**src/rtl/serial_add_arbiter.sv**
```systemverilog
// Round-robin front end for a single bit-serial full-adder cell shared by two
// requesters; each accepted operation is summed LSB-first over WIDTH cycles.
module serial_add_arbiter #(
    parameter int WIDTH = 8,
    parameter int CNT_W = $clog2(WIDTH)
) (
    input  logic             clk,
    input  logic             rst_n,
    input  logic             req0_valid,
    output logic             req0_ready,
    input  logic [WIDTH-1:0] req0_a,
    input  logic [WIDTH-1:0] req0_b,
    input  logic             req1_valid,
    output logic             req1_ready,
    input  logic [WIDTH-1:0] req1_a,
    input  logic [WIDTH-1:0] req1_b,
    output logic             res_valid,
    input  logic             res_ready,
    output logic             res_id,
    output logic [WIDTH-1:0] res_sum,
    output logic             res_cout,
    output logic             busy
);

    typedef enum logic [1:0] {
        IDLE = 2'd0,
        RUN  = 2'd1,
        DONE = 2'd2
    } state_t;

    localparam logic [CNT_W-1:0] CNT_LAST = CNT_W'(WIDTH - 1);

    // Two half adders feeding an OR: returns {carry_out, sum}.
    function automatic logic [1:0] full_add(input logic a, input logic b, input logic c);
        logic half_s;
        half_s   = a ^ b;
        full_add = {(a & b) | (c & half_s), half_s ^ c};
    endfunction

    state_t            state_r;
    state_t            state_s;
    logic [WIDTH-1:0]  a_r;
    logic [WIDTH-1:0]  b_r;
    logic [WIDTH-1:0]  sum_r;
    logic              carry_r;
    logic [CNT_W-1:0]  cnt_r;
    logic              last_served_r;
    logic              res_id_r;
    logic              res_cout_r;
    logic              res_valid_r;

    logic              grant_s;
    logic              accept_s;
    logic              last_bit_s;
    logic [1:0]        fa_s;

    assign fa_s       = full_add(a_r[0], b_r[0], carry_r);
    assign last_bit_s = (state_r == RUN) && (cnt_r == CNT_LAST);
    assign accept_s   = (state_r == IDLE) && (req0_valid || req1_valid);

    // Grant selection: a lone requester wins; on a tie the one not served last wins.
    always_comb begin
        grant_s = 1'b0;
        if (req0_valid && req1_valid) begin
            grant_s = ~last_served_r;
        end else if (req1_valid) begin
            grant_s = 1'b1;
        end else begin
            grant_s = 1'b0;
        end
    end

    assign req0_ready = accept_s && !grant_s;
    assign req1_ready = accept_s && grant_s;

    // FSM state register.
    always_ff @(posedge clk or negedge rst_n) begin
        if (!rst_n) begin
            state_r <= IDLE;
        end else begin
            state_r <= state_s;
        end
    end

    // FSM next-state logic.
    always_comb begin
        state_s = state_r;
        case (state_r)
            IDLE: begin
                if (accept_s) begin
                    state_s = RUN;
                end else begin
                    state_s = IDLE;
                end
            end
            RUN: begin
                if (last_bit_s) begin
                    state_s = DONE;
                end else begin
                    state_s = RUN;
                end
            end
            DONE: begin
                if (res_ready) begin
                    state_s = IDLE;
                end else begin
                    state_s = DONE;
                end
            end
            default: state_s = IDLE;
        endcase
    end

    // Operand load, bit-serial add sequencing and result holding.
    always_ff @(posedge clk or negedge rst_n) begin
        if (!rst_n) begin
            a_r           <= '0;
            b_r           <= '0;
            sum_r         <= '0;
            carry_r       <= 1'b0;
            cnt_r         <= '0;
            last_served_r <= 1'b1;
            res_id_r      <= 1'b0;
            res_cout_r    <= 1'b0;
            res_valid_r   <= 1'b0;
        end else begin
            case (state_r)
                IDLE: begin
                    if (accept_s) begin
                        a_r           <= grant_s ? req1_a : req0_a;
                        b_r           <= grant_s ? req1_b : req0_b;
                        carry_r       <= 1'b0;
                        cnt_r         <= '0;
                        res_id_r      <= grant_s;
                        last_served_r <= grant_s;
                    end
                end
                RUN: begin
                    a_r     <= a_r >> 1;
                    b_r     <= b_r >> 1;
                    sum_r   <= {fa_s[0], sum_r[WIDTH-1:1]};
                    carry_r <= fa_s[1];
                    cnt_r   <= cnt_r + CNT_W'(1);
                    if (last_bit_s) begin
                        res_cout_r  <= fa_s[1];
                        res_valid_r <= 1'b1;
                    end
                end
                DONE: begin
                    if (res_ready) begin
                        res_valid_r <= 1'b0;
                    end
                end
                default: res_valid_r <= 1'b0;
            endcase
        end
    end

    assign res_valid = res_valid_r;
    assign res_id    = res_id_r;
    assign res_sum   = sum_r;
    assign res_cout  = res_cout_r;
    assign busy      = (state_r != IDLE);

endmodule

```
**config.mk**
```make
export PLATFORM = ihp-sg13g2
export DESIGN_NAME = serial_add_arbiter
export DESIGN_NICKNAME = d
export VERILOG_FILES = /design/src/rtl/serial_add_arbiter.sv
export SDC_FILE = /design/constraint.sdc
export NUM_CORES = 1
export LEC_CHECK = 0
export ABC_CLOCK_PERIOD_IN_PS = 2240
export BUFFER_PORTS_ARGS = -buffer_cell sg13g2_buf_2
export CAP_MARGIN = 20
export CORE_MARGIN = 20
export CORE_UTILIZATION = 45
export DETAILED_ROUTE_END_ITERATION = 16
export PLACE_DENSITY = 0.71
export SYNTH_ARGS = -nofsm -noshare
export SYNTH_HDL_FRONTEND = slang
export SYNTH_SLANG_ARGS = --single-unit
export TNS_END_PERCENT = 5
```
**constraint.sdc**
```tcl
create_clock -name clk -period 2.24 [get_ports clk]
set_clock_uncertainty 0.1 [all_clocks]
set_input_delay 0.336 -clock clk [delete_from_list [all_inputs] [get_ports clk]]
set_output_delay 0.336 -clock clk [all_outputs]
set_load 0.02 [all_outputs]
```
# Yosys cells after proc, flatten, opt, wreduce, memory -nomap -nowiden
# Cells that the tools add are included.
# W data, S select, Z words.
op_classes:
  add_sub_neg: 1
  eq_ne: 6
  muxes: 19
  n_bitwise: 7
  n_reduce_logical: 14
op_table:
  columns: ["cell", "count"]
  rows:
  - ["$mux W8", 4]
  - ["$pmux W8 S2", 2]
  - ["$mux W1", 6]
  - ["$ne A2 B2 Y1 const B", 3]
  - ["$pmux W2 S3", 1]
  - ["$pmux W3 S2", 1]
  - ["$reduce_and A2 Y1", 3]
  - ["$logic_and A1 B1 Y1", 5]
  - ["$mux W2", 2]
  - ["$reduce_bool A2 Y1", 2]
  - ["$add A3 B1 Y3 const B", 1]
  - ["$eq A3 B3 Y1 const B", 1]
  - ["$mux W3", 1]
  - ["$pmux W1 S3", 1]
  - ["$reduce_and A3 Y1", 1]
  - ["$and A1 B1 Y1", 2]
  - ["$eq A2 B1 Y1 const B", 1]
  - ["$eq A2 B2 Y1 const B", 1]
  - ["$logic_not A2 Y1", 1]
  - ["$not A1 Y1", 2]
  - ["$pmux W1 S2", 1]
  - ["$xor A1 B1 Y1", 2]
  - ["$logic_not A1 Y1", 1]
  - ["$logic_or A1 B1 Y1", 1]
  - ["$or A1 B1 Y1", 1]
word_totals:
  ff_bits: 34
  in_bits: 37
  out_inout_bits: 14
  word_cells: 57

# Depth between registers and ports, before layout
# Gate-level depths: netlist (run 1).
depth:
  word_depth: 5
  ltp_mapped: 6
  ltp_nobuf: 4

# Worst setup path before layout (run 1)
# No wires, ideal clock.
synth_path:
  path_kind: "input -> output"
  from: "input port req0_valid"
  to: "output port req0_ready"
  arrival_time_ps: 823
  required_ps: 1804
  slack_ps: 981
  stages: 5
  n_path_buf: 2
  cell_sequence: "inv_1 -> o21ai_1 -> buf_4 -> buf_8 -> nor2b_2"
synth_between:
  elab_chain_cells: 4
  elab_cells_between_ends: 6
  cone_classes: "mux: 1; reduce/logical: 5"
synth_rtl:
  columns: ["item", "line", "rtl"]
  rows:
  - ["from (decl)", "9", "input logic req0_valid,"]
  - ["$logic_and A1 B1 Y1", "64", "if (req0_valid && req1_valid) begin"]
  - ["$mux W1", "64", null]
  - ["$logic_not A1 Y1", "73", "assign req0_ready = accept_s && !grant_s;"]
  - ["$logic_and A1 B1 Y1 (*)", "73", null]
  - ["to (decl)", "10", "output logic req0_ready,"]
# Mark *: on every way between the ends. The rest lies on a longest branch, timed or not.

# Worst setup path after layout (run 1)
layout_path:
  from: "register state_r[1]"
  to: "output port req1_ready"
layout_between:
  elab_chain_cells: 3
layout_rtl:
  columns: ["item", "line", "rtl"]
  rows:
  - ["from (decl)", "40", "state_t state_r;"]
  - ["from (signal assigned)", "81", "state_r <= state_s;"]
  - ["$logic_not A2 Y1", "59", "assign accept_s = (state_r == IDLE) && (req0_valid || req1_valid);"]
  - ["$logic_and A1 B1 Y1", "59", null]
  - ["$logic_and A1 B1 Y1", "74", "assign req1_ready = accept_s && grant_s;"]
  - ["to (decl)", "14", "output logic req1_ready,"]
# Every way passes these cells.

==> results of run 1 <==
## how the worst max path moves through the flow
stage | end | slack [ns] | cells past startpoint | from
3_3_place_gp | b_r[6] | 0.79 | 7 | req0_valid
4_1_cts | req1_ready | 0.73 | 4 | state_r[1]
2_1_floorplan | req0_ready | 0.98 | 5 | req0_valid
5_1_grt | req1_ready | 0.66 | 4 | state_r[1]
3_5_place_dp | a_r[4] | 0.78 | 7 | req0_valid
6_report | req1_ready | 0.76 | 4 | state_r[1]
## power by group through the flow
stage / sequential [mW] / clock [mW] / combinational (mW)
finish: 1.28 / 0.295 / 0.569
global route: 1.31 / 0.333 / 0.628
CTS: 1.29 / 0.304 / 0.579
detailed placement: 1.29 / 0 / 0.576
global placement: 1.29 / 0 / 0.566
floorplan: 1.32 / 0 / 0.387
## metal layers
layer   vias to the layer above  part of all wire
Metal5                        -                 0
Metal1                      727                 -
Metal3                       10              0.47
Metal4                        0            0.0099
Metal2                      538              0.52
## tightest hold or removal path: stages (launching register included)
cell      delay (ns)
dfrbpq_1        0.18
nand2_1         0.04
o21ai_1         0.04
## kinds of logic after synthesis
| family | count (synthesis) | synth area share |
|---|---|---|
| compound gates | 45 | 0.146 |
| flops | 34 | 0.542 |
| xor+xnor | 2 | 0.00944 |
| mux | 24 | 0.142 |
| buf+inv | 46 | 0.104 |
| simple gates | 20 | 0.0578 |
## registers in the layout, summed over array words and instances (netlist names), 2 cells and up
register / count
a_r: 8
b_r: 8
cnt_r: 3
res_sum: 8
state_r: 2
## layout by cell type, fill, tap and decap left out, drive strengths merged
master   n
inv     42
nor2b    2
a21o     3
xor2     1
mux2    24
dfrbpq  34
nand2    4
nor2     5
or2      4
buf     73
xnor2    1
and3     1
nand2b   1
a21oi    2
a22oi   16
nand3    1
nor3     1
nand4    1
o21ai   24
## metrics by stage
stage          utilization  area (um^2)  total power [mW]  hold slack, ns
6_report             0.564         3670              2.15           0.186
3_5_place_dp         0.539         3510              1.87           0.178
5_1_grt              0.564         3670              2.27           0.214
2_1_floorplan            -         3080              1.71           0.163
3_3_place_gp         0.539         3510              1.86           0.177
4_1_cts              0.564         3670              2.17           0.190
## area by class of cell
class,instances,area share
Sequential cell,34,0.454
Clock inverter,6,0.00889
Clock buffer,9,0.0356
Multi-Input combinational cell,91,0.297
Inverter,36,0.0534
Timing Repair Buffer,64,0.152
==> impl_metrics.json, run 1 <==
{
  "yosysTopAreaCell": "dfrbpq_1",
  "clk_pin_slew_ns": 0.04,
  "cts_resized": 0,
  "grt_pass1_wl_um": 8190,
  "fp.dieH_um": 123,
  "critical_path_class": "reg2out",
  "htreeDepth": 3,
  "hold_viol_final": 0,
  "slew_headroom": 0.907,
  "synth_warnings": 1,
  "status": "completed",
  "pwr-share-comb": 0.265,
  "yosys.area.top_type_share": 0.542,
  "stdcell_count": 240,
  "cp.arrival_ns": 1.04,
  "metal4_usage": 0,
  "ant_nets": 0,
  "maxCapViolCount": 0,
  "numCtsBuffers": 9,
  "num_tap_cells": 0,
  "drt-wirelength-per-cell_um": 21.2,
  "grt_util_all_layers": 0.0501,
  "clock_path_buffers": 2,
  "period_share": 0.660,
  "seqPwrFrac": 0.598,
  "coreArea_um2": 6520,
  "avgSynthCellArea_um2": 18.0,
  "clk_latency_ns": 0.22,
  "routed_via_density": 5.31,
  "synth_flop_cell": "dfrbpq_1",
  "switchingPower_mw": 0.530,
  "period_needed_ns": 1.48,
  "p_int_mw": 1.62,
  "wl_um": 5080,
  "dieArea_um2": 15000,
  "timing.fmax_mhz": 676,
  "io_buffers": 50,
  "grt_pass1_vias": 1363,
  "io_pins": 51,
  "worst-r2r-setup-slack_ns": 1.00,
  "drv_fanout": 0,
  "multi_input_area_um2": 1090,
  "vias": 1275,
  "worst_pin_slew_ns": 0.233,
  "fin_ws_ns": 0.761,
  "setup_viol_count_final": 0,
  "hold_end": "a_r[7]",
  "start_util": 0.472,
  "gr-total-overflow": 0,
  "n_antenna_cell": 0,
  "r2r_cells": 5,
  "metal2Wirelength_um": 2630,
  "placed_cells": 225,
  "setup_tns_ns": 0,
  "slew_violations": 0,
  "cts_hold_buf": 0,
  "drive_gt1_frac": 0.258,
  "syn_area_um2": 3080,
  "startpoint_type": "flop",
  "dp_hpwl_um": 3950,
  "slowest_stage": "dfrbpq_1",
  "cp.required_ns": 1.80,
  "critPathMaxFanout": 8,
  "num_rows": 21,
  "hp-start": "a_r[7]",
  "r2r_end": "a_r[4]",
  "synth.most_common_cell": "inv_1",
  "leakagePower_nw": 196,
  "peakVddDrop_mv": 5.09,
  "path_delay_family": "simple AND/OR/NAND/NOR gates",
  "r2r-start": "state_r[1]",
  "crit_buf_inv": 1,
  "cpMostUsedCell": "or2_1",
  "clock_sinks": 34,
  "swShare": 0.247,
  "wl_metal3_um": 2390,
  "cts_root_buffer": "buf_4",
  "syn2layout_area_growth_pct": 19.4,
  "power_density_nw_per_um2": 585,
  "min_path_type": "reg2reg",
  "cpPeakStageDelay_ns": 0.22,
  "drtIter0Drc": 46,
  "ff_latch_area_um2": 1670,
  "drc": 0,
  "synth_cell_types": 22,
  "rsz0062_at_grt": "false",
  "synth.area.top_cells": "dfrbpq_1, mux2_1, o21ai_1",
  "syn_inst": 171,
  "power_frac_clock": 0.137,
  "grt_max_degree": 9,
  "dp_slack_ns": 0.777,
  "tritoncts": "built",
  "gp_congestion": 0.552,
  "ys_seq_elements": 34,
  "grtUsagemetal3": 0.0908,
  "fin_nets": 273,
  "fill_cells": 369,
  "syn_nets": 208,
  "detail_route.first_pass.iterations": 4,
  "crit_chain": "or2_1 > or2_1 > nor2_1 > buf_2",
  "ys_seq_area_frac": 0.542,
  "holdPathStages": 2,
  "synth.top_cells.by_count": "inv_1, dfrbpq_1, mux2_1, o21ai_1, a22oi_1",
  "route.metal4.wl_um": 50,
  "busiest_layer": "Metal2",
  "die_w_um": 123,
  "antenna_found_initial": 0,
  "grt_use_metal2": 0.112,
  "worstSetupEndpointType": "output port",
  "postCtsSetupBuffers": 0
}
Power figures use the tool's default switching activity.
==> run 2, diff against run 1 <==
--- a/config.mk
+++ b/config.mk
@@ -5,13 +5,13 @@
 export SDC_FILE = /design/constraint.sdc
 export NUM_CORES = 1
 export LEC_CHECK = 0
-export ABC_CLOCK_PERIOD_IN_PS = 2240
+export ABC_CLOCK_PERIOD_IN_PS = 1300
 export BUFFER_PORTS_ARGS = -buffer_cell sg13g2_buf_2
 export CAP_MARGIN = 20
 export CORE_MARGIN = 20
 export CORE_UTILIZATION = 45
 export DETAILED_ROUTE_END_ITERATION = 16
-export PLACE_DENSITY = 0.71
+export PLACE_DENSITY = 0.74
 export SYNTH_ARGS = -nofsm -noshare
 export SYNTH_HDL_FRONTEND = slang
 export SYNTH_SLANG_ARGS = --single-unit
==> constraint.sdc (replaced) <==
create_clock -name clk -period 1.3 [get_ports clk]
set_clock_uncertainty 0.1 [all_clocks]
set_input_delay 0.195 -clock clk [delete_from_list [all_inputs] [get_ports clk]]
set_output_delay 0.195 -clock clk [all_outputs]
set_load 0.02 [all_outputs]
==> run 2 against run 1 <==
  * Non-clock buffer count is 9 higher
  * Core utilization is 1.8 points higher
  * Critical path type unchanged
  * Clock power is 74% higher
  * Power is 76% higher
  * Die area stayed put
  * Flip-flop and latch count stayed put
  * Routed wire length is 3.6% higher
  * Via count is 2.5% higher
  * First-iteration DRC count is 13% lower
  * Worst hold slack worse by 0.10 ns
  * Critical path depth stayed put
  * Setup slack worse by 0.68 ns
==> impl_metrics.json, run 2 (synthesis gave the netlist of run 1 again) <==
{
  "grt_util_all_layers": 0.0515,
  "final_common_cell": "buf_2",
  "wl_um": 5260,
  "critical_path_class": "reg2out",
  "placed_cells": 228,
  "cp.arrival_ns": 0.93,
  "gr-total-overflow": 0,
  "drv_fanout": 0,
  "r2r_end": "b_r[5]",
  "grt_max_degree": 9,
  "slew_violations": 0,
  "vias": 1307,
  "detail_route.first_pass.iterations": 4,
  "grt_pass1_vias": 1413,
  "startpoint_type": "flop",
  "coreArea_um2": 6520,
  "period_share": 0.941,
  "cts_hold_buf": 0,
  "io_pins": 51,
  "fin_nets": 282,
  "mostFrequentLayoutCells": "buf_2, inv_1, dfrbpq_1",
  "drc": 0,
  "syn2layout_area_growth_pct": 23.1,
  "leakagePower_nw": 192,
  "clk_pin_slew_ns": 0.04,
  "start_util": 0.472,
  "min_path_type": "in2reg",
  "power_density_nw_per_um2": 999,
  "fin_area_um2": 3790,
  "clock_path_buffers": 2,
  "clock_sinks": 34,
  "timing.fmax_mhz": 818,
  "n_antenna_cell": 0,
  "cts_root_buffer": "buf_4",
  "r2r_cells": 6,
  "antenna_found_initial": 0,
  "worst-r2r-setup-slack_ns": 0.13,
  "place_area_um2": 3570,
  "peakVddDrop_mv": 14.5,
  "status": "completed",
  "maxCapViolCount": 0,
  "dp_hpwl_um": 4140,
  "num_tap_cells": 0,
  "io_buffers": 50,
  "routed_via_density": 5.25,
  "drive_gt1_frac": 0.281,
  "dp_slack_ns": 0.137,
  "slew_headroom": 0.909,
  "hold_viol_final": 0,
  "die_w_um": 123,
  "tritoncts": "built",
  "ant_nets": 0,
  "drtIter0Drc": 40,
  "setup_viol_count_final": 0,
  "worst_pin_slew_ns": 0.228,
  "cp-endpoint": "req1_ready",
  "drt-wirelength-per-cell_um": 21.1,
  "cp.required_ns": 1.00,
  "stdcell_count": 249,
  "numCtsBuffers": 9,
  "gp_congestion": 0.556,
  "whs_ns": 0.0837,
  "grt_pass1_wl_um": 8610,
  "r2r-start": "state_r[0]",
  "period_needed_ns": 1.22,
  "critPathLaunch": "state_r[0]",
  "worstSetupEndpointType": "output port",
  "num_rows": 21,
  "clk_latency_ns": 0.22,
  "dieArea_um2": 15000,
  "fin_ws_ns": 0.0770,
  "htreeDepth": 3,
  "critPathMaxFanout": 5,
  "fp.dieH_um": 123
}
==> run 2: changes by cell type in the layout (fill, tap and decap cells not counted) <==
| cell | delta |
|---|---|
| buf_1 | +3 |
| buf_8 | +2 |
| or2_1 | -1 |
| dfrbpq_2 | +1 |
| or2_2 | +1 |
| buf_2 | +3 |
| buf_4 | +1 |
| dfrbpq_1 | -1 |
==> run 2: critical path, stage by stage, from the launching register on <==
cell	delay, ns
dfrbpq_1	0.21
or2_1	0.12
or2_2	0.16
nor2_1	0.10
buf_2	0.12
==> run 2: worst min-delay path by stage <==
stage / startpoint / to / slack (ns) / cells past startpoint
6_report: res_ready / state_r[1] / 0.08 / 3
3_5_place_dp: a_r[7] / a_r[7] / 0.18 / 2
2_1_floorplan: a_r[7] / a_r[7] / 0.16 / 2
5_1_grt: res_ready / state_r[1] / 0.07 / 3
3_3_place_gp: b_r[7] / b_r[7] / 0.18 / 2
4_1_cts: res_ready / state_r[1] / 0.07 / 3
==> run 2: area by class of cell <==
type | count | area [um^2]
clock buffer | 9 | 131
clock inverter | 6 | 32.7
fill | 355 | 2730
inverter | 36 | 196
multi-input combinational | 91 | 1090
sequential | 34 | 1670
timing repair buffer | 73 | 668
==> run 2: through the flow <==
| stage | setup TNS [ns] | utilization | total power, mW |
|---|---|---|---|
| 3_3_place_gp | 0 | 0.548 | 3.24 |
| 5_1_grt | -0.00388 | 0.581 | 3.99 |
| 3_5_place_dp | 0 | 0.548 | 3.28 |
| 4_1_cts | 0 | 0.574 | 3.80 |
| 6_report | 0 | 0.581 | 3.78 |
| 2_1_floorplan | 0 | - | 2.94 |
==> run 2: power breakdown <==
| part | switching, mW | internal [mW] | total, mW |
|---|---|---|---|
| Sequential | 0.186 | 2.03 | 2.22 |
| Clock | 0.247 | 0.267 | 0.514 |
| Combinational | 0.511 | 0.541 | 1.05 |
| Total | 0.944 | 2.84 | 3.78 |
==> run 2: routing by layer <==
layer / global-route usage / wire [um] / vias to the layer above
Metal5: 0 / 0 / -
Metal1: - / - / 744
Metal3: 0.0910 / 2510 / 13
Metal4: 0 / 61 / 0
Metal2: 0.118 / 2690 / 550
==> run 2: repair_timing <==
action / in CTS / in global routing
endpoints found under the setup margin: 2 / 1
pin swaps: 1 / 1
resized for setup: 1 / 2
setup buffers: 1 / 5
